This design was run with a modified .lib file in place of the original IHP SG13G2 PDK's. Gate delays, capacitances and power were changed (see the excerpt below), so these are not the results of the original IHP SG13G2. The PDK's .lef, .gds and wire RC files are unchanged.

`config.mk`:
```
export PLATFORM = ihp-sg13g2
export DESIGN_NAME = riscv_icache_param
export DESIGN_NICKNAME = d
export VERILOG_FILES = /design/src/rtl/riscv_icache_param.sv
export SDC_FILE = /design/constraint.sdc
export NUM_CORES = 2
export LEC_CHECK = 0
export ABC_AREA = 1
export BUFFER_PORTS_ARGS = -buffer_cell sg13g2_buf_2
export CAP_MARGIN = 30
export CORE_UTILIZATION = 42
export CTS_BUF_LIST = sg13g2_buf_4
export DETAILED_ROUTE_END_ITERATION = 7
export LIB_FILES = /design/modified/sg13g2_stdcell_typ_1p20V_25C.lib
export SYNTH_ARGS = -nofsm -noshare
export SYNTH_HDL_FRONTEND = slang
export SYNTH_SLANG_ARGS = --single-unit
export TNS_END_PERCENT = 5
```
`constraint.sdc`:
```
create_clock -name clock -period 1.71 [get_ports clock]
set_clock_uncertainty 0.1 [all_clocks]
set_input_delay 0.171 -clock clock [delete_from_list [all_inputs] [get_ports clock]]
set_output_delay 0.171 -clock clock [all_outputs]
set_load 0.01 [all_outputs]
```
`src/rtl/riscv_icache_param.sv`:
```
// riscv_icache_param
// Direct-mapped instruction cache that sits between the IF stage and
// instruction memory. Each line holds a valid bit, a tag and WORDS_PER_LINE
// 32-bit words. A miss stalls IF and refills the whole line one word at a
// time over a req/ack handshake. The refill then returns the requested word.
//
// Ports
//   clock       rising-edge clock
//   reset       asynchronous active-low reset
//   cpu_req     fetch request from IF
//   cpu_addr    fetch byte address; bits [1:0] are ignored
//   flush       invalidate every line
//   cpu_instr   fetched instruction (registered)
//   cpu_valid   cpu_instr is valid this cycle (registered)
//   cpu_stall   IF must hold PC/cpu_addr (combinational)
//   mem_req     refill word request (registered)
//   mem_addr    word-aligned refill address (registered)
//   mem_ack     memory accepts the current word; mem_rdata is valid
//   mem_rdata   refill data
//   hit_count   saturating hit counter
//   miss_count  saturating miss counter
module riscv_icache_param #(
  parameter int LINES          = 8,
  parameter int WORDS_PER_LINE = 4,
  parameter int CNT_W          = 16
) (
  input  logic             clock,
  input  logic             reset,
  input  logic             cpu_req,
  input  logic [31:0]      cpu_addr,
  input  logic             flush,
  output logic [31:0]      cpu_instr,
  output logic             cpu_valid,
  output logic             cpu_stall,
  output logic             mem_req,
  output logic [31:0]      mem_addr,
  input  logic             mem_ack,
  input  logic [31:0]      mem_rdata,
  output logic [CNT_W-1:0] hit_count,
  output logic [CNT_W-1:0] miss_count
);

  localparam int OFF   = $clog2(WORDS_PER_LINE);
  localparam int IDX   = $clog2(LINES);
  localparam int TAG_W = 30 - OFF - IDX;
  // The word field is empty for one-word lines; its register is kept 1 bit wide.
  localparam int OFF_W = (OFF > 0) ? OFF : 1;
  localparam int DEPTH = LINES * WORDS_PER_LINE;
  localparam int DA_W  = $clog2(DEPTH);
  localparam logic [31:0] LINE_MASK = ~(32'(WORDS_PER_LINE * 4) - 32'd1);
  localparam logic [OFF_W-1:0] LAST_WORD = OFF_W'(WORDS_PER_LINE - 1);

  typedef enum logic [1:0] {
    S_IDLE   = 2'd0,
    S_REFILL = 2'd1,
    S_RESP   = 2'd2
  } state_t;

  state_t                 r_state;
  state_t                 w_state_next;
  logic [LINES-1:0]       r_valid;
  logic [TAG_W-1:0]       r_tag [LINES];
  logic [31:0]            r_data [DEPTH];
  logic [31:0]            r_addr;
  logic [OFF_W-1:0]       r_cnt;
  logic                   r_flush_pend;
  logic                   w_hit;
  logic                   w_miss;
  logic                   w_last;
  logic                   w_stall;
  logic [IDX-1:0]         w_cpu_idx;
  logic [IDX-1:0]         w_fill_idx;
  logic [31:0]            w_hit_data;
  logic [31:0]            w_resp_data;

  function automatic logic [OFF_W-1:0] f_word(input logic [31:0] a);
    return OFF_W'(a[31:2] & 30'(WORDS_PER_LINE - 1));
  endfunction

  function automatic logic [IDX-1:0] f_index(input logic [31:0] a);
    return IDX'(a[31:2] >> OFF);
  endfunction

  function automatic logic [TAG_W-1:0] f_tag(input logic [31:0] a);
    return TAG_W'(a[31:2] >> (OFF + IDX));
  endfunction

  // Flat data-array address: line index in the upper bits, word below it.
  function automatic logic [DA_W-1:0] f_daddr(input logic [IDX-1:0] idx,
                                              input logic [OFF_W-1:0] wrd);
    return (DA_W'(idx) << OFF) | DA_W'(wrd);
  endfunction

  function automatic logic [CNT_W-1:0] f_sat_inc(input logic [CNT_W-1:0] v);
    if (&v) begin
      return v;
    end else begin
      return v + CNT_W'(1);
    end
  endfunction

  assign w_cpu_idx   = f_index(cpu_addr);
  assign w_fill_idx  = f_index(r_addr);
  assign w_hit_data  = r_data[f_daddr(w_cpu_idx, f_word(cpu_addr))];
  assign w_resp_data = r_data[f_daddr(w_fill_idx, f_word(r_addr))];
  // A flush in the same cycle turns a would-be hit into a miss.
  assign w_hit  = cpu_req & ~flush & r_valid[w_cpu_idx] &
                  (r_tag[w_cpu_idx] == f_tag(cpu_addr));
  assign w_miss = cpu_req & ~w_hit;
  assign w_last = (r_cnt == LAST_WORD);
  assign cpu_stall = w_stall;

  // FSM state register
  always_ff @(posedge clock or negedge reset) begin
    if (!reset) begin
      r_state <= S_IDLE;
    end else begin
      r_state <= w_state_next;
    end
  end

  // FSM next-state and stall decode
  always_comb begin
    w_state_next = r_state;
    w_stall      = 1'b0;
    case (r_state)
      S_IDLE: begin
        if (w_miss) begin
          w_state_next = S_REFILL;
          w_stall      = 1'b1;
        end else begin
          w_state_next = S_IDLE;
          w_stall      = 1'b0;
        end
      end
      S_REFILL: begin
        w_stall = 1'b1;
        if (mem_ack && w_last) begin
          w_state_next = S_RESP;
        end else begin
          w_state_next = S_REFILL;
        end
      end
      S_RESP: begin
        w_stall      = 1'b1;
        w_state_next = S_IDLE;
      end
      default: begin
        w_state_next = S_IDLE;
        w_stall      = 1'b0;
      end
    endcase
  end

  // Control registers, valid bits, registered outputs and counters
  always_ff @(posedge clock or negedge reset) begin
    if (!reset) begin
      r_valid      <= {LINES{1'b0}};
      r_addr       <= 32'd0;
      r_cnt        <= {OFF_W{1'b0}};
      r_flush_pend <= 1'b0;
      cpu_instr    <= 32'd0;
      cpu_valid    <= 1'b0;
      mem_req      <= 1'b0;
      mem_addr     <= 32'd0;
      hit_count    <= {CNT_W{1'b0}};
      miss_count   <= {CNT_W{1'b0}};
    end else begin
      case (r_state)
        S_IDLE: begin
          if (flush) begin
            r_valid <= {LINES{1'b0}};
          end
          if (w_hit) begin
            cpu_instr <= w_hit_data;
            cpu_valid <= 1'b1;
            hit_count <= f_sat_inc(hit_count);
          end else if (w_miss) begin
            cpu_valid  <= 1'b0;
            r_addr     <= cpu_addr;
            r_cnt      <= {OFF_W{1'b0}};
            mem_req    <= 1'b1;
            mem_addr   <= cpu_addr & LINE_MASK;
            miss_count <= f_sat_inc(miss_count);
          end else begin
            cpu_valid <= 1'b0;
          end
        end
        S_REFILL: begin
          cpu_valid <= 1'b0;
          if (flush) begin
            r_flush_pend <= 1'b1;
          end
          if (mem_ack) begin
            r_cnt <= r_cnt + OFF_W'(1);
            if (w_last) begin
              r_valid[w_fill_idx] <= 1'b1;
              mem_req             <= 1'b0;
            end else begin
              mem_addr <= mem_addr + 32'd4;
            end
          end
        end
        S_RESP: begin
          cpu_instr <= w_resp_data;
          cpu_valid <= 1'b1;
          // Deferred flush also drops the line that was just filled.
          if (r_flush_pend || flush) begin
            r_valid      <= {LINES{1'b0}};
            r_flush_pend <= 1'b0;
          end
        end
        default: begin
          cpu_valid <= 1'b0;
        end
      endcase
    end
  end

  // Tag and data arrays; their contents are qualified by r_valid, so no reset
  always_ff @(posedge clock) begin
    if (r_state == S_REFILL && mem_ack) begin
      r_data[f_daddr(w_fill_idx, r_cnt)] <= mem_rdata;
      if (w_last) begin
        r_tag[w_fill_idx] <= f_tag(r_addr);
      end
    end
  end

endmodule

```
`ihp-sg13g2_excerpts/config.mk`:
```
# Excerpt of ihp-sg13g2/config.mk
# The design's config.mk overrides what is set with ?=.
export DONT_USE_CELLS += \
sg13g2_lgcp_1 \
sg13g2_sighold \
sg13g2_slgcp_1 \
sg13g2_dfrbp_2
export IO_PLACER_V ?= Metal2
export IO_PLACER_H ?= Metal3
export CORE_MARGIN ?= 17.5
export PLACE_DENSITY ?= 0.65
export MIN_ROUTING_LAYER    ?= Metal2
export MAX_ROUTING_LAYER    ?= Metal5
```
`ihp-sg13g2_excerpts/tech.lef`:
```
# Excerpt of ihp-sg13g2/lef/sg13g2_tech.lef
LAYER Metal2
  TYPE ROUTING ;
  DIRECTION VERTICAL ;
  PITCH 0.48 ;
  WIDTH 0.20 ;
END Metal2
LAYER Metal3
  TYPE ROUTING ;
  DIRECTION HORIZONTAL ;
  PITCH 0.42 ;
  WIDTH 0.20 ;
END Metal3
LAYER Metal4
  TYPE ROUTING ;
  DIRECTION VERTICAL ;
  PITCH 0.48 ;
  WIDTH 0.20 ;
END Metal4
LAYER Metal5
  TYPE ROUTING ;
  DIRECTION HORIZONTAL ;
  PITCH 0.42 ;
  WIDTH 0.20 ;
END Metal5
# Excerpt of ihp-sg13g2/lef/sg13g2_stdcell.lef
SITE CoreSite
  CLASS CORE ;
  SIZE 0.48 BY 3.78 ;
END CoreSite
```
`ihp-sg13g2_excerpts/setRC.tcl`:
```
# Excerpt of ihp-sg13g2/setRC.tcl
# Resistance in kohm and capacitance in pF, per um of wire. Final timing uses extracted values instead.
set_layer_rc -layer Metal2 -resistance 2.53519E-03 -capacitance 1.69121E-04
set_layer_rc -layer Metal3 -resistance 1.54329E-03 -capacitance 1.82832E-04
set_layer_rc -layer Metal4 -resistance 6.31424E-04 -capacitance 1.66454E-04
set_layer_rc -layer Metal5 -resistance 6.84051E-04 -capacitance 8.57431E-05
set_wire_rc -signal -resistance 2.07259E-03 -capacitance 1.73072E-04
set_wire_rc -clock -resistance 2.48603E-03 -capacitance 1.44812E-04
```
`ihp-sg13g2_excerpts/modified/cells.lib`:
```
/* modified .lib (not the original values) */
/* Excerpt of the modified library that the flow read. It holds, for a selection of cell families,
   the type with the most total area after synthesis. It also covers part of the worst setup path
   after layout. Delay tables are given for some arcs of that path, cut to the rows and columns near
   its slews and loads. Of an arc's conditions, only those that set its delay on the path are kept.
   The other tables are samples, cut to their first index points. Other cells, attributes and tables
   are omitted. */
/* /design/modified/sg13g2_stdcell_typ_1p20V_25C.lib (modified) */
library (sg13g2_stdcell_typ_1p20V_25C) {
  delay_model : table_lookup;
  capacitive_load_unit (1,pf);
  leakage_power_unit : "1pW";
  time_unit : "1ns";
  voltage_unit : "1V";
  input_threshold_pct_fall : 50;
  input_threshold_pct_rise : 50;
  nom_voltage : 1.2;
  output_threshold_pct_fall : 50;
  output_threshold_pct_rise : 50;
  slew_lower_threshold_pct_fall : 20;
  slew_lower_threshold_pct_rise : 20;
  slew_upper_threshold_pct_fall : 80;
  slew_upper_threshold_pct_rise : 80;
  power_lut_template (POWER_7x7ds1) {
    variable_1 : input_transition_time;
    variable_2 : total_output_net_capacitance;
  }
  lu_table_template (TIMING_DELAY_7x7ds1) {
    variable_1 : input_net_transition;
    variable_2 : total_output_net_capacitance;
  }
  power_lut_template (passive_POWER_7x1ds1) {
    variable_1 : input_transition_time;
  }
  cell (sg13g2_a21oi_1) {
    area : 9.072;
    cell_leakage_power : 99.595;
    pin (Y) {
      direction : "output";
      function : "!((A1*A2)+B1)";
      max_capacitance : 0.3;
      timing () {
        related_pin : "B1";
        timing_sense : negative_unate;
        timing_type : combinational;
        when : "(A1 * !A2)";
        cell_fall (TIMING_DELAY_7x7ds1) {
          index_1 ("0.0186, 0.0966");
          index_2 ("0.001, 0.0234, 0.039");
          values ( \
            "0.0207028, 0.0691484, 0.101444", \
            "0.0409651, 0.112086, 0.147202" \
          );
        }
      }
    }
    pin (A1) {
      direction : "input";
      capacitance : 0.00367698;
    }
    pin (A2) {
      direction : "input";
      capacitance : 0.00372038;
    }
    pin (B1) {
      direction : "input";
      capacitance : 0.00351151;
    }
  }
  cell (sg13g2_and2_1) {
    area : 9.072;
    cell_leakage_power : 107.336;
    pin (X) {
      direction : "output";
      function : "(A*B)";
      max_capacitance : 0.3;
      timing () {
        related_pin : "A";
        timing_sense : positive_unate;
        timing_type : combinational;
        cell_rise (TIMING_DELAY_7x7ds1) {
          index_1 ("0.0186, 0.0966, 0.174");
          index_2 ("0.001, 0.0234, 0.039");
          values ( \
            "0.0490601, 0.0999607, 0.132301", \
            "0.0728805, 0.124501, 0.156785", \
            "0.0885121, 0.140744, 0.173196" \
          );
        }
      }
    }
    pin (A) {
      direction : "input";
      capacitance : 0.00305107;
    }
    pin (B) {
      direction : "input";
      capacitance : 0.00304334;
    }
  }
  cell (sg13g2_buf_1) {
    area : 7.2576;
    cell_leakage_power : 77.2219;
    pin (X) {
      direction : "output";
      function : "A";
      max_capacitance : 0.3;
    }
    pin (A) {
      direction : "input";
      capacitance : 0.00242183;
    }
  }
  cell (sg13g2_buf_2) {
    area : 9.072;
    pin (X) {
      direction : "output";
      function : "A";
      max_capacitance : 0.6;
      timing () {
        related_pin : "A";
        timing_sense : positive_unate;
        timing_type : combinational;
        cell_fall (TIMING_DELAY_7x7ds1) {
          index_1 ("0.0186, 0.0966, 0.174");
          index_2 ("0.001, 0.0468");
          values ( \
            "0.039681, 0.0796692", \
            "0.0632637, 0.104097", \
            "0.0787683, 0.12084" \
          );
        }
      }
    }
    pin (A) {
      direction : "input";
      capacitance : 0.00280261;
    }
  }
  cell (sg13g2_dfrbpq_1) {
    area : 48.9888;
    cell_leakage_power : 372.677;
    pin (Q) {
      direction : "output";
      function : "IQ";
      max_capacitance : 0.3;
    }
    pin (CLK) {
      direction : "input";
      capacitance : 0.00332362;
      internal_power () {
        rise_power (passive_POWER_7x1ds1) {
          index_1 ("0.0186, 0.0966");
          values ( \
            "0.0178958, 0.01727" \
          );
        }
      }
    }
    pin (D) {
      direction : "input";
      capacitance : 0.00170354;
    }
    pin (RESET_B) {
      direction : "input";
      capacitance : 0.00610399;
    }
    ff (IQ,IQN) {
      clear : "RESET_B'";
      clocked_on : "CLK";
      next_state : "D";
    }
  }
  cell (sg13g2_dfrbpq_2) {
    area : 50.8032;
    pin (Q) {
      direction : "output";
      function : "IQ";
      max_capacitance : 0.6;
      timing () {
        related_pin : "CLK";
        timing_sense : non_unate;
        timing_type : rising_edge;
        cell_fall (TIMING_DELAY_7x7ds1) {
          index_1 ("0.0186, 0.0966");
          index_2 ("0.001, 0.0468, 0.078");
          values ( \
            "0.121761, 0.167293, 0.192886", \
            "0.149192, 0.194672, 0.220293" \
          );
        }
      }
    }
    pin (CLK) {
      direction : "input";
      capacitance : 0.00333487;
    }
    pin (D) {
      direction : "input";
      capacitance : 0.00170794;
    }
    pin (RESET_B) {
      direction : "input";
      capacitance : 0.00615686;
    }
    ff (IQ,IQN) {
      clear : "RESET_B'";
      clocked_on : "CLK";
      next_state : "D";
    }
  }
  cell (sg13g2_inv_1) {
    area : 5.4432;
    cell_leakage_power : 52.2927;
    pin (Y) {
      direction : "output";
      function : "!(A)";
      max_capacitance : 0.3;
    }
    pin (A) {
      direction : "input";
      capacitance : 0.00329757;
    }
  }
  cell (sg13g2_inv_2) {
    area : 7.2576;
    pin (Y) {
      direction : "output";
      function : "!(A)";
      max_capacitance : 0.6;
      timing () {
        related_pin : "A";
        timing_sense : negative_unate;
        timing_type : combinational;
        cell_rise (TIMING_DELAY_7x7ds1) {
          index_1 ("0.0186, 0.0966, 0.174");
          index_2 ("0.001, 0.0468");
          values ( \
            "0.0169877, 0.080087", \
            "0.0319803, 0.12038", \
            "0.0392602, 0.1521" \
          );
        }
      }
    }
    pin (A) {
      direction : "input";
      capacitance : 0.00652611;
    }
  }
  cell (sg13g2_mux2_1) {
    area : 18.144;
    cell_leakage_power : 182.291;
    pin (X) {
      direction : "output";
      function : "(!S*A0)+(S*A1)";
      max_capacitance : 0.3;
      timing () {
        related_pin : "A0";
        timing_sense : positive_unate;
        timing_type : combinational;
        cell_rise (TIMING_DELAY_7x7ds1) {
          index_1 ("0.0186, 0.0966");
          index_2 ("0.001, 0.0234, 0.039");
          values ( \
            "0.0715415, 0.135491, 0.175688", \
            "0.103701, 0.167952, 0.208236" \
          );
        }
      }
    }
    pin (A0) {
      direction : "input";
      capacitance : 0.00369813;
    }
    pin (A1) {
      direction : "input";
      capacitance : 0.00383653;
    }
    pin (S) {
      direction : "input";
      capacitance : 0.00671691;
    }
  }
  cell (sg13g2_nand2_1) {
    area : 7.2576;
    cell_leakage_power : 80.4331;
    pin (Y) {
      direction : "output";
      function : "!(A*B)";
      max_capacitance : 0.3;
      internal_power () {
        related_pin : "B";
        rise_power (POWER_7x7ds1) {
          index_1 ("0.0186, 0.0966, 0.174");
          index_2 ("0.001, 0.0234");
          values ( \
            "0.00270459, 0.00290915", \
            "0.00249308, 0.00272041", \
            "0.00265438, 0.00263491" \
          );
        }
      }
    }
    pin (A) {
      direction : "input";
      capacitance : 0.00412688;
    }
    pin (B) {
      direction : "input";
      capacitance : 0.00425871;
    }
  }
  cell (sg13g2_nand4_1) {
    area : 10.8864;
    pin (Y) {
      direction : "output";
      function : "!(A*B*C*D)";
      max_capacitance : 0.3;
      timing () {
        related_pin : "D";
        timing_sense : negative_unate;
        timing_type : combinational;
        cell_fall (TIMING_DELAY_7x7ds1) {
          index_1 ("0.0186, 0.0966");
          index_2 ("0.001, 0.0234, 0.039");
          values ( \
            "0.0539216, 0.169579, 0.249235", \
            "0.0707161, 0.18849, 0.268382" \
          );
        }
      }
    }
    pin (A) {
      direction : "input";
      capacitance : 0.00410557;
    }
    pin (B) {
      direction : "input";
      capacitance : 0.00430479;
    }
    pin (C) {
      direction : "input";
      capacitance : 0.00433157;
    }
    pin (D) {
      direction : "input";
      capacitance : 0.00428906;
    }
  }
  cell (sg13g2_nor2_1) {
    area : 7.2576;
    cell_leakage_power : 53.9003;
    pin (Y) {
      direction : "output";
      function : "!(A+B)";
      max_capacitance : 0.3;
    }
    pin (A) {
      direction : "input";
      capacitance : 0.00349678;
    }
    pin (B) {
      direction : "input";
      capacitance : 0.00335692;
    }
  }
  cell (sg13g2_nor3_2) {
    area : 16.3296;
    pin (Y) {
      direction : "output";
      function : "!(A+B+C)";
      max_capacitance : 0.6;
      timing () {
        related_pin : "B";
        timing_sense : negative_unate;
        timing_type : combinational;
        cell_fall (TIMING_DELAY_7x7ds1) {
          index_1 ("0.0186, 0.0966");
          index_2 ("0.001, 0.0468");
          values ( \
            "0.0168975, 0.0513746", \
            "0.0344581, 0.0818408" \
          );
        }
      }
    }
    pin (A) {
      direction : "input";
      capacitance : 0.00662364;
    }
    pin (B) {
      direction : "input";
      capacitance : 0.00661457;
    }
    pin (C) {
      direction : "input";
      capacitance : 0.00640763;
    }
  }
  cell (sg13g2_o21ai_1) {
    area : 9.072;
    cell_leakage_power : 75.984;
    pin (Y) {
      direction : "output";
      function : "!((A1+A2)*B1)";
      max_capacitance : 0.3;
      timing () {
        related_pin : "A1";
        timing_sense : negative_unate;
        timing_type : combinational;
        cell_rise (TIMING_DELAY_7x7ds1) {
          index_1 ("0.0186, 0.0966, 0.174");
          index_2 ("0.001, 0.0234");
          values ( \
            "0.0521364, 0.174429", \
            "0.0743717, 0.199705", \
            "0.0888295, 0.221337" \
          );
        }
      }
      internal_power () {
        related_pin : "B1";
        rise_power (POWER_7x7ds1) {
          index_1 ("0.0186, 0.0966, 0.174");
          index_2 ("0.001, 0.0234, 0.039");
          values ( \
            "0.00276182, 0.00359934, 0.00358691", \
            "0.00251171, 0.00321443, 0.00327798", \
            "0.00275352, 0.00297853, 0.0032009" \
          );
        }
      }
    }
    pin (A1) {
      direction : "input";
      capacitance : 0.0034727;
    }
    pin (A2) {
      direction : "input";
      capacitance : 0.00344082;
    }
    pin (B1) {
      direction : "input";
      capacitance : 0.00330592;
    }
  }
  cell (sg13g2_or2_1) {
    area : 9.072;
    cell_leakage_power : 74.6817;
    pin (X) {
      direction : "output";
      function : "(A+B)";
      max_capacitance : 0.3;
      timing () {
        related_pin : "A";
        timing_sense : positive_unate;
        timing_type : combinational;
        cell_rise (TIMING_DELAY_7x7ds1) {
          index_1 ("0.0186, 0.0966, 0.174");
          index_2 ("0.001, 0.0234, 0.039");
          values ( \
            "0.0496027, 0.10766, 0.145881", \
            "0.0823068, 0.140825, 0.179092", \
            "0.103397, 0.16268, 0.200912" \
          );
        }
      }
    }
    pin (A) {
      direction : "input";
      capacitance : 0.00249344;
    }
    pin (B) {
      direction : "input";
      capacitance : 0.00232009;
    }
  }
  cell (sg13g2_tiehi) {
    area : 7.2576;
    cell_leakage_power : 27.2911;
    pin (L_HI) {
      direction : "output";
      function : "1";
    }
  }
  cell (sg13g2_xnor2_1) {
    area : 14.5152;
    cell_leakage_power : 109.07;
    pin (Y) {
      direction : "output";
      function : "!(A^B)";
      max_capacitance : 0.3;
      timing () {
        related_pin : "B";
        timing_sense : positive_unate;
        timing_type : combinational;
        when : "A";
        cell_rise (TIMING_DELAY_7x7ds1) {
          index_1 ("0.0186, 0.0966");
          index_2 ("0.001, 0.0234");
          values ( \
            "0.0646683, 0.128151", \
            "0.0953144, 0.160229" \
          );
        }
      }
    }
    pin (A) {
      direction : "input";
      capacitance : 0.0075332;
    }
    pin (B) {
      direction : "input";
      capacitance : 0.00681834;
    }
  }
}
```
# results with the modified .lib
== The excerpt's cells in the synthesized netlist ==
{| class="wikitable"
|+ Cells by type
! cell !! number !! area (sq um)
|-
| dfrbpq_1 || 1363 || 66771.7
|-
| o21ai_1 || 2289 || 20765.8
|-
| nand2_1 || 1946 || 14123.3
|-
| a21oi_1 || 1073 || 9734.3
|-
| buf_1 || 908 || 6589.9
|-
| inv_1 || 811 || 4414.4
|-
| nor2_1 || 260 || 1887.0
|-
| xnor2_1 || 33 || 479.0
|-
| nand4_1 || 17 || 185.1
|-
| mux2_1 || 8 || 145.2
|-
| nor3_2 || 6 || 98.0
|-
| buf_2 || 10 || 90.7
|-
| or2_1 || 6 || 54.4
|-
| inv_2 || 4 || 29.0
|-
| and2_1 || 2 || 18.1
|-
| tiehi || 1 || 7.3
|-
| other types (15) || 841 || 8625.0
|-
| all cells || 9578 || 134018.2
|}

== Worst setup path after layout, arc by arc ==
With extracted wires. A load is pins plus wire; the timer also models wire resistance, so a delay can differ from the table's value at that load.

* Path kind: register to output
* Clock arrival at the launching flip-flop: 0.4377 ns

{| class="wikitable"
|+ Arc by arc
! cell !! timing arc !! edges !! wire delay to the input (ns) !! input transition (ns) !! fanout !! output load (pF) !! cell delay (ns) !! arrival at the output (ns)
|-
| dfrbpq_2 || CLK to Q || rise to fall || 0.0000 || 0.0325 || 2 || 0.0083 || 0.1339 || 0.5716
|-
| o21ai_1 || A1 to Y || fall to rise || 0.0001 || 0.0196 || 1 || 0.0066 || 0.0828 || 0.6545
|-
| a21oi_1 || B1 to Y || rise to fall || 0.0001 || 0.0782 || 1 || 0.0048 || 0.0474 || 0.7020
|-
| nor2_1 || B to Y || fall to rise || 0.0000 || 0.0490 || 1 || 0.0066 || 0.0511 || 0.7531
|-
| o21ai_1 || B1 to Y || rise to fall || 0.0001 || 0.0486 || 1 || 0.0050 || 0.0442 || 0.7974
|-
| nand2_1 || A to Y || fall to rise || 0.0000 || 0.0387 || 1 || 0.0179 || 0.0522 || 0.8496
|-
| xnor2_1 || B to Y || rise to rise || 0.0005 || 0.0559 || 1 || 0.0054 || 0.0919 || 0.9420
|-
| nand4_1 || D to Y || rise to fall || 0.0000 || 0.0763 || 1 || 0.0198 || 0.1646 || 1.1066
|-
| nor4_2 || D to Y || fall to rise || 0.0006 || 0.1589 || 1 || 0.0075 || 0.0922 || 1.1993
|-
| nand2_1 || A to Y || rise to fall || 0.0001 || 0.0895 || 1 || 0.0073 || 0.0534 || 1.2528
|-
| nor2_2 || B to Y || fall to rise || 0.0001 || 0.0408 || 2 || 0.0277 || 0.0786 || 1.3314
|-
| nor3_2 || B to Y || rise to fall || 0.0011 || 0.0839 || 2 || 0.0111 || 0.0415 || 1.3741
|-
| inv_2 || A to Y || fall to rise || 0.0001 || 0.0263 || 2 || 0.0076 || 0.0280 || 1.4021
|-
| nand3_1 || A to Y || rise to fall || 0.0000 || 0.0224 || 1 || 0.0117 || 0.0717 || 1.4738
|-
| buf_2 || A to X || fall to fall || 0.0002 || 0.0784 || 1 || 0.0143 || 0.0695 || 1.5435
|}

* Arrival: 1.5437 ns
* Required time: 1.4390 ns
* Setup slack: -0.1047 ns

# results with the modified .lib
==> run_results.csv <==
group,metric,value,unit
run_status,status,"finished with violations",
run_status,violations,"max-fanout violations, negative setup slack",
routing,drc_errors,0,
routing,first_iter_violations,5868,
place,io_buffers,163,
routing,routed_wl,386000,um
timing,layout_setup_ws,-0.1047,ns
worst_setup_path,cp.required,1.44,ns
worst_setup_path,path_delay_family,"simple AND/OR/NAND/NOR gates",
routing,wl_per_cell,31.39,um
worst_setup_path,path_cells,"o21ai_1, a21oi_1, nor2_1, o21ai_1, nand2_1, xnor2_1, nand4_1, nor4_2, nand2_1, nor2_2, nor3_2, inv_2, nand3_1, buf_2",
cells_and_area,nFillCells,18860,
power_and_ir_drop,switching_share,23.57,%
clocking,htreeDepth,6,
worst_setup_path,path_max_fanout,2,
floorplanning,rows,149,
logic_synthesis,yosys_register_bits,1363,
clocking,cts_sinks,1363,
worst_setup_path,start_kind,"flip-flop",
logic_synthesis,synth_top_area_cell,"dfrbpq_1",
place,placedCellCount,11680,
timing,drv_fanout,1,
hold_path,min_path_type,"reg -> reg",
place,post-dp-hpwl,298300,um
logic_synthesis,ys_seq_area_share,49.82,%
logic_synthesis,syn_area,0.1340,mm2
cells_and_area,diodes,0,
floorplanning,die_h,599.9,um
power_and_ir_drop,pwr-share-seq,62.8,%
floorplanning,start_util,42.16,%
floorplanning,taps,0,
logic_synthesis,synth-compound-area-share,24.83,%
worst_setup_path,slowest_stage,"nand4_1",
routing,final_antenna_net_count,0,
timing,grt_setup_unrepaired,"true",
power_and_ir_drop,p_clk_share,12.3,%
logic_synthesis,synth.mux.area_fraction,0.1083,%
clocking,cts_root_buffer,"buf_4",
power_and_ir_drop,switching_power,39270,uW
power_and_ir_drop,power_density,1037,mW/mm2
logic_synthesis,yosysWarnings,1,
logic_synthesis,ys.flop_type,"dfrbpq_1",
timing,drv_slew,0,
clocking,clk_pin_slew,0.03,ns
worst_setup_path,crit_cells,14,
timing,setup_viol,4,
worst_setup_path,reg2regPathDepth,19,
cells_and_area,register_area,0.06679,mm2
clocking,cts_buffer_depth,4,
timing,slew_headroom,81.65,%
routing,vias,76800,
cells_and_area,finalNonFillerCells,12300,
hold_path,min_to,"r_tag[1][23]$_DFFE_PP_",
floorplanning,pin_count,168,
floorplanning,fp.dieW,599.9,um
timing,final.min_clock_period,1.815,ns
cells_and_area,nNetsFinal,12240,
worst_setup_path,path_buf_inv,2,
run,drv_cap,0,
hold_path,min-delay-start,"r_tag[1][23]$_DFFE_PP_",
hold_path,hold_depth,2,
logic_synthesis,synth_xor_area_share,0.4441,%
timing,post-route-period-util,106.1,%
logic_synthesis,synth_top_area_share,49.82,%
power_and_ir_drop,internal-power,127400,uW
clocking,insertion_delay,0.45,ns
worst_setup_path,slowest_delay,0.16,ns
place,gp_congestion,0.5314,
routing,first_pass_iters,5,
cells_and_area,final_common_cell,"o21ai_1",
timing,tightest_slew,0.4602,ns
worst_setup_path,worstPathArrival,1.54,ns
logic_synthesis,synth_comb_area_leader,"compound AO/OA/AOI/OAI gates",
cells_and_area,layout_common_cells,"2289 x o21ai_1, 1941 x nand2_1, 1353 x dfrbpq_1, 1224 x tiehi, 1138 x buf_1",
routing,via_per_inst,6.245,
logic_synthesis,synth-simple-area-share,16.43,%
worst_setup_path,reg2reg_to,"mem_addr[31]$_DFFE_PN0P_",
global_route,antenna_found_initial,1,
timing,fin_tns_setup,-0.1801,ns
timing,max_freq,551.0,MHz
global_route,grt_max_degree,17,
logic_synthesis,ys_top_cells_by_area,"dfrbpq_1 50%, o21ai_1 15%, nand2_1 11%, a21oi_1 7.3%, buf_1 4.9%",
timing,finalHoldViolCount,0,
logic_synthesis,synth.avg_cell_area,13.99,um2
cells_and_area,drive_gt1_share,8.888,%
worst_setup_path,critPathKind,"reg -> out",
global_route,grt.total_usage,13.31,%
logic_synthesis,synth_cells,9578,
power_and_ir_drop,irDropWorstVdd,44840,uV
global_route,grt_pass1_wl,557900,um
power_and_ir_drop,p_comb_share,24.9,%
logic_synthesis,synth_cell_types,31,
clocking,cts_made_buffers,326,
floorplanning,die_area,0.3599,mm2
power_and_ir_drop,p_leak,5.446,uW
cells_and_area,syn2layout_area_growth,19.84,%
global_route,grt_overflow,0,
clocking,cts_tree,"done",
global_route,first_global_vias,73070,
worst_setup_path,end_kind,"primary output",
worst_setup_path,rrSetupSlack,-0.05,ns
cells_and_area,multi_input_area,0.05616,mm2
worst_setup_path,r2r-start,"mem_addr[3]$_DFFE_PN0P_",
floorplanning,core,0.3179,mm2
[per-stage QoR]
step	power, uW	worst slack, ns	utilization, %	area (um2)	hold slack [ns]
4_1_cts	165200	-0.2143	50.30	159900	0.002156
6_report	166600	-0.1047	50.52	160600	0.1065
2_1_floorplan	129900	-0.01632	-	142900	0.09254
5_1_grt	172200	-0.3445	50.52	160600	-0.0001961
3_5_place_dp	145000	-0.2907	47.92	152400	0.1025
3_3_place_gp	143900	-0.2574	47.92	152400	0.1005
[power by group through the flow]
stage / registers, uW / logic [uW] / clock network, uW
after floorplan: 103000 / 26800 / 0
after global placement: 105000 / 39000 / 0
after detailed placement: 105000 / 39900 / 0
after CTS: 105000 / 40300 / 20300
after global routing: 106000 / 44900 / 21700
final: 105000 / 41500 / 20500
[cell usage after synthesis, types with 3 or more instances]
library cell	number
a21o_1	44
a21oi_1	1073
a221oi_1	68
a22oi_1	113
buf_1	908
buf_2	10
dfrbpq_1	1363
inv_1	811
inv_2	4
mux2_1	8
nand2_1	1946
nand2_2	3
nand2b_1	135
nand3_1	245
nand3b_1	24
nand4_1	17
nor2_1	260
nor2b_1	34
nor3_1	113
nor3_2	6
nor4_1	48
o21ai_1	2289
or2_1	6
xnor2_1	33
xor2_1	8
[sequential cells by signal, indices dropped and copies added, names as in the netlist]
name and flops:
hit_count 16, cpu_valid 1, r_tag 200, r_flush_pend 1, miss_count 16, mem_req 1
r_valid 8, mem_addr 30, cpu_instr 32, r_addr 30, r_cnt 2, r_state 2
r_data 1024
[per-layer routing]
| layer | track usage [%] | wire length [um] | vias to the layer above | share of wire [%] |
|---|---|---|---|---|
| Metal3 | 23.41 | 185400 | 3905 | 48 |
| Metal4 | 0.8015 | 28300 | 139 | 7.3 |
| Metal2 | 29.38 | 170500 | 35600 | 44 |
| Metal1 | - | - | 37150 | - |
| Metal5 | 0.1252 | 1829 | - | 0.47 |
[worst max path at each step]
stage | to | start | slack [ns]
6_report | cpu_stall | r_tag[1][16]$_DFFE_PP_ | -0.10
3_3_place_gp | cpu_instr[0]$_DFFE_PN0P_ | cpu_addr[4] | -0.26
4_1_cts | cpu_stall | r_tag[3][16]$_DFFE_PP_ | -0.21
5_1_grt | cpu_stall | r_tag[1][16]$_DFFE_PP_ | -0.34
2_1_floorplan | mem_addr[31]$_DFFE_PN0P_ | mem_addr[2]$_DFFE_PN0P_ | -0.02
3_5_place_dp | mem_addr[26]$_DFFE_PN0P_ | cpu_addr[6] | -0.29
[worst register-to-register path, stage delays in order, from the launching register on]
cell      delay [ns]
dfrbpq_2        0.15
nand2_2         0.05
nor3_2          0.05
nand3_1         0.08
nor3_2          0.09
nand3_1         0.09
nor3_2          0.10
nand3_1         0.10
nor3_2          0.10
nand3_1         0.12
nor3_2          0.11
nand3_1         0.08
buf_4           0.06
nor3_2          0.09
nand3_1         0.08
buf_4           0.06
o21ai_1         0.07
nand2_1         0.05
nand2_2         0.03
nand2_2         0.02
[area by class of cell]
class	instances	share of cell area, %
clock buffer	337	3.045
clock inverter	117	0.4214
inverter	815	2.780
multi-input combinational	6476	34.96
sequential	1363	41.58
tie	1226	5.540
timing repair buffer	1963	11.67
[repair_timing]
action,in CTS,in global routing
hold buffers,117,25
pin swaps,9,25
resized for setup,14,42
setup endpoints to repair,7,149
hold endpoints to repair,537,41
setup buffers,5,19
gates cloned,0,0
[cell families after synthesis]
logic type	Yosys count
AOI/OAI and AO/OA	3587
and+or+nand+nor	2840
buffers and inverters	1737
DFF	1363
xor gates and xnor gates	41
muxes	8
other	2
(Power assumes the default switching activity.)
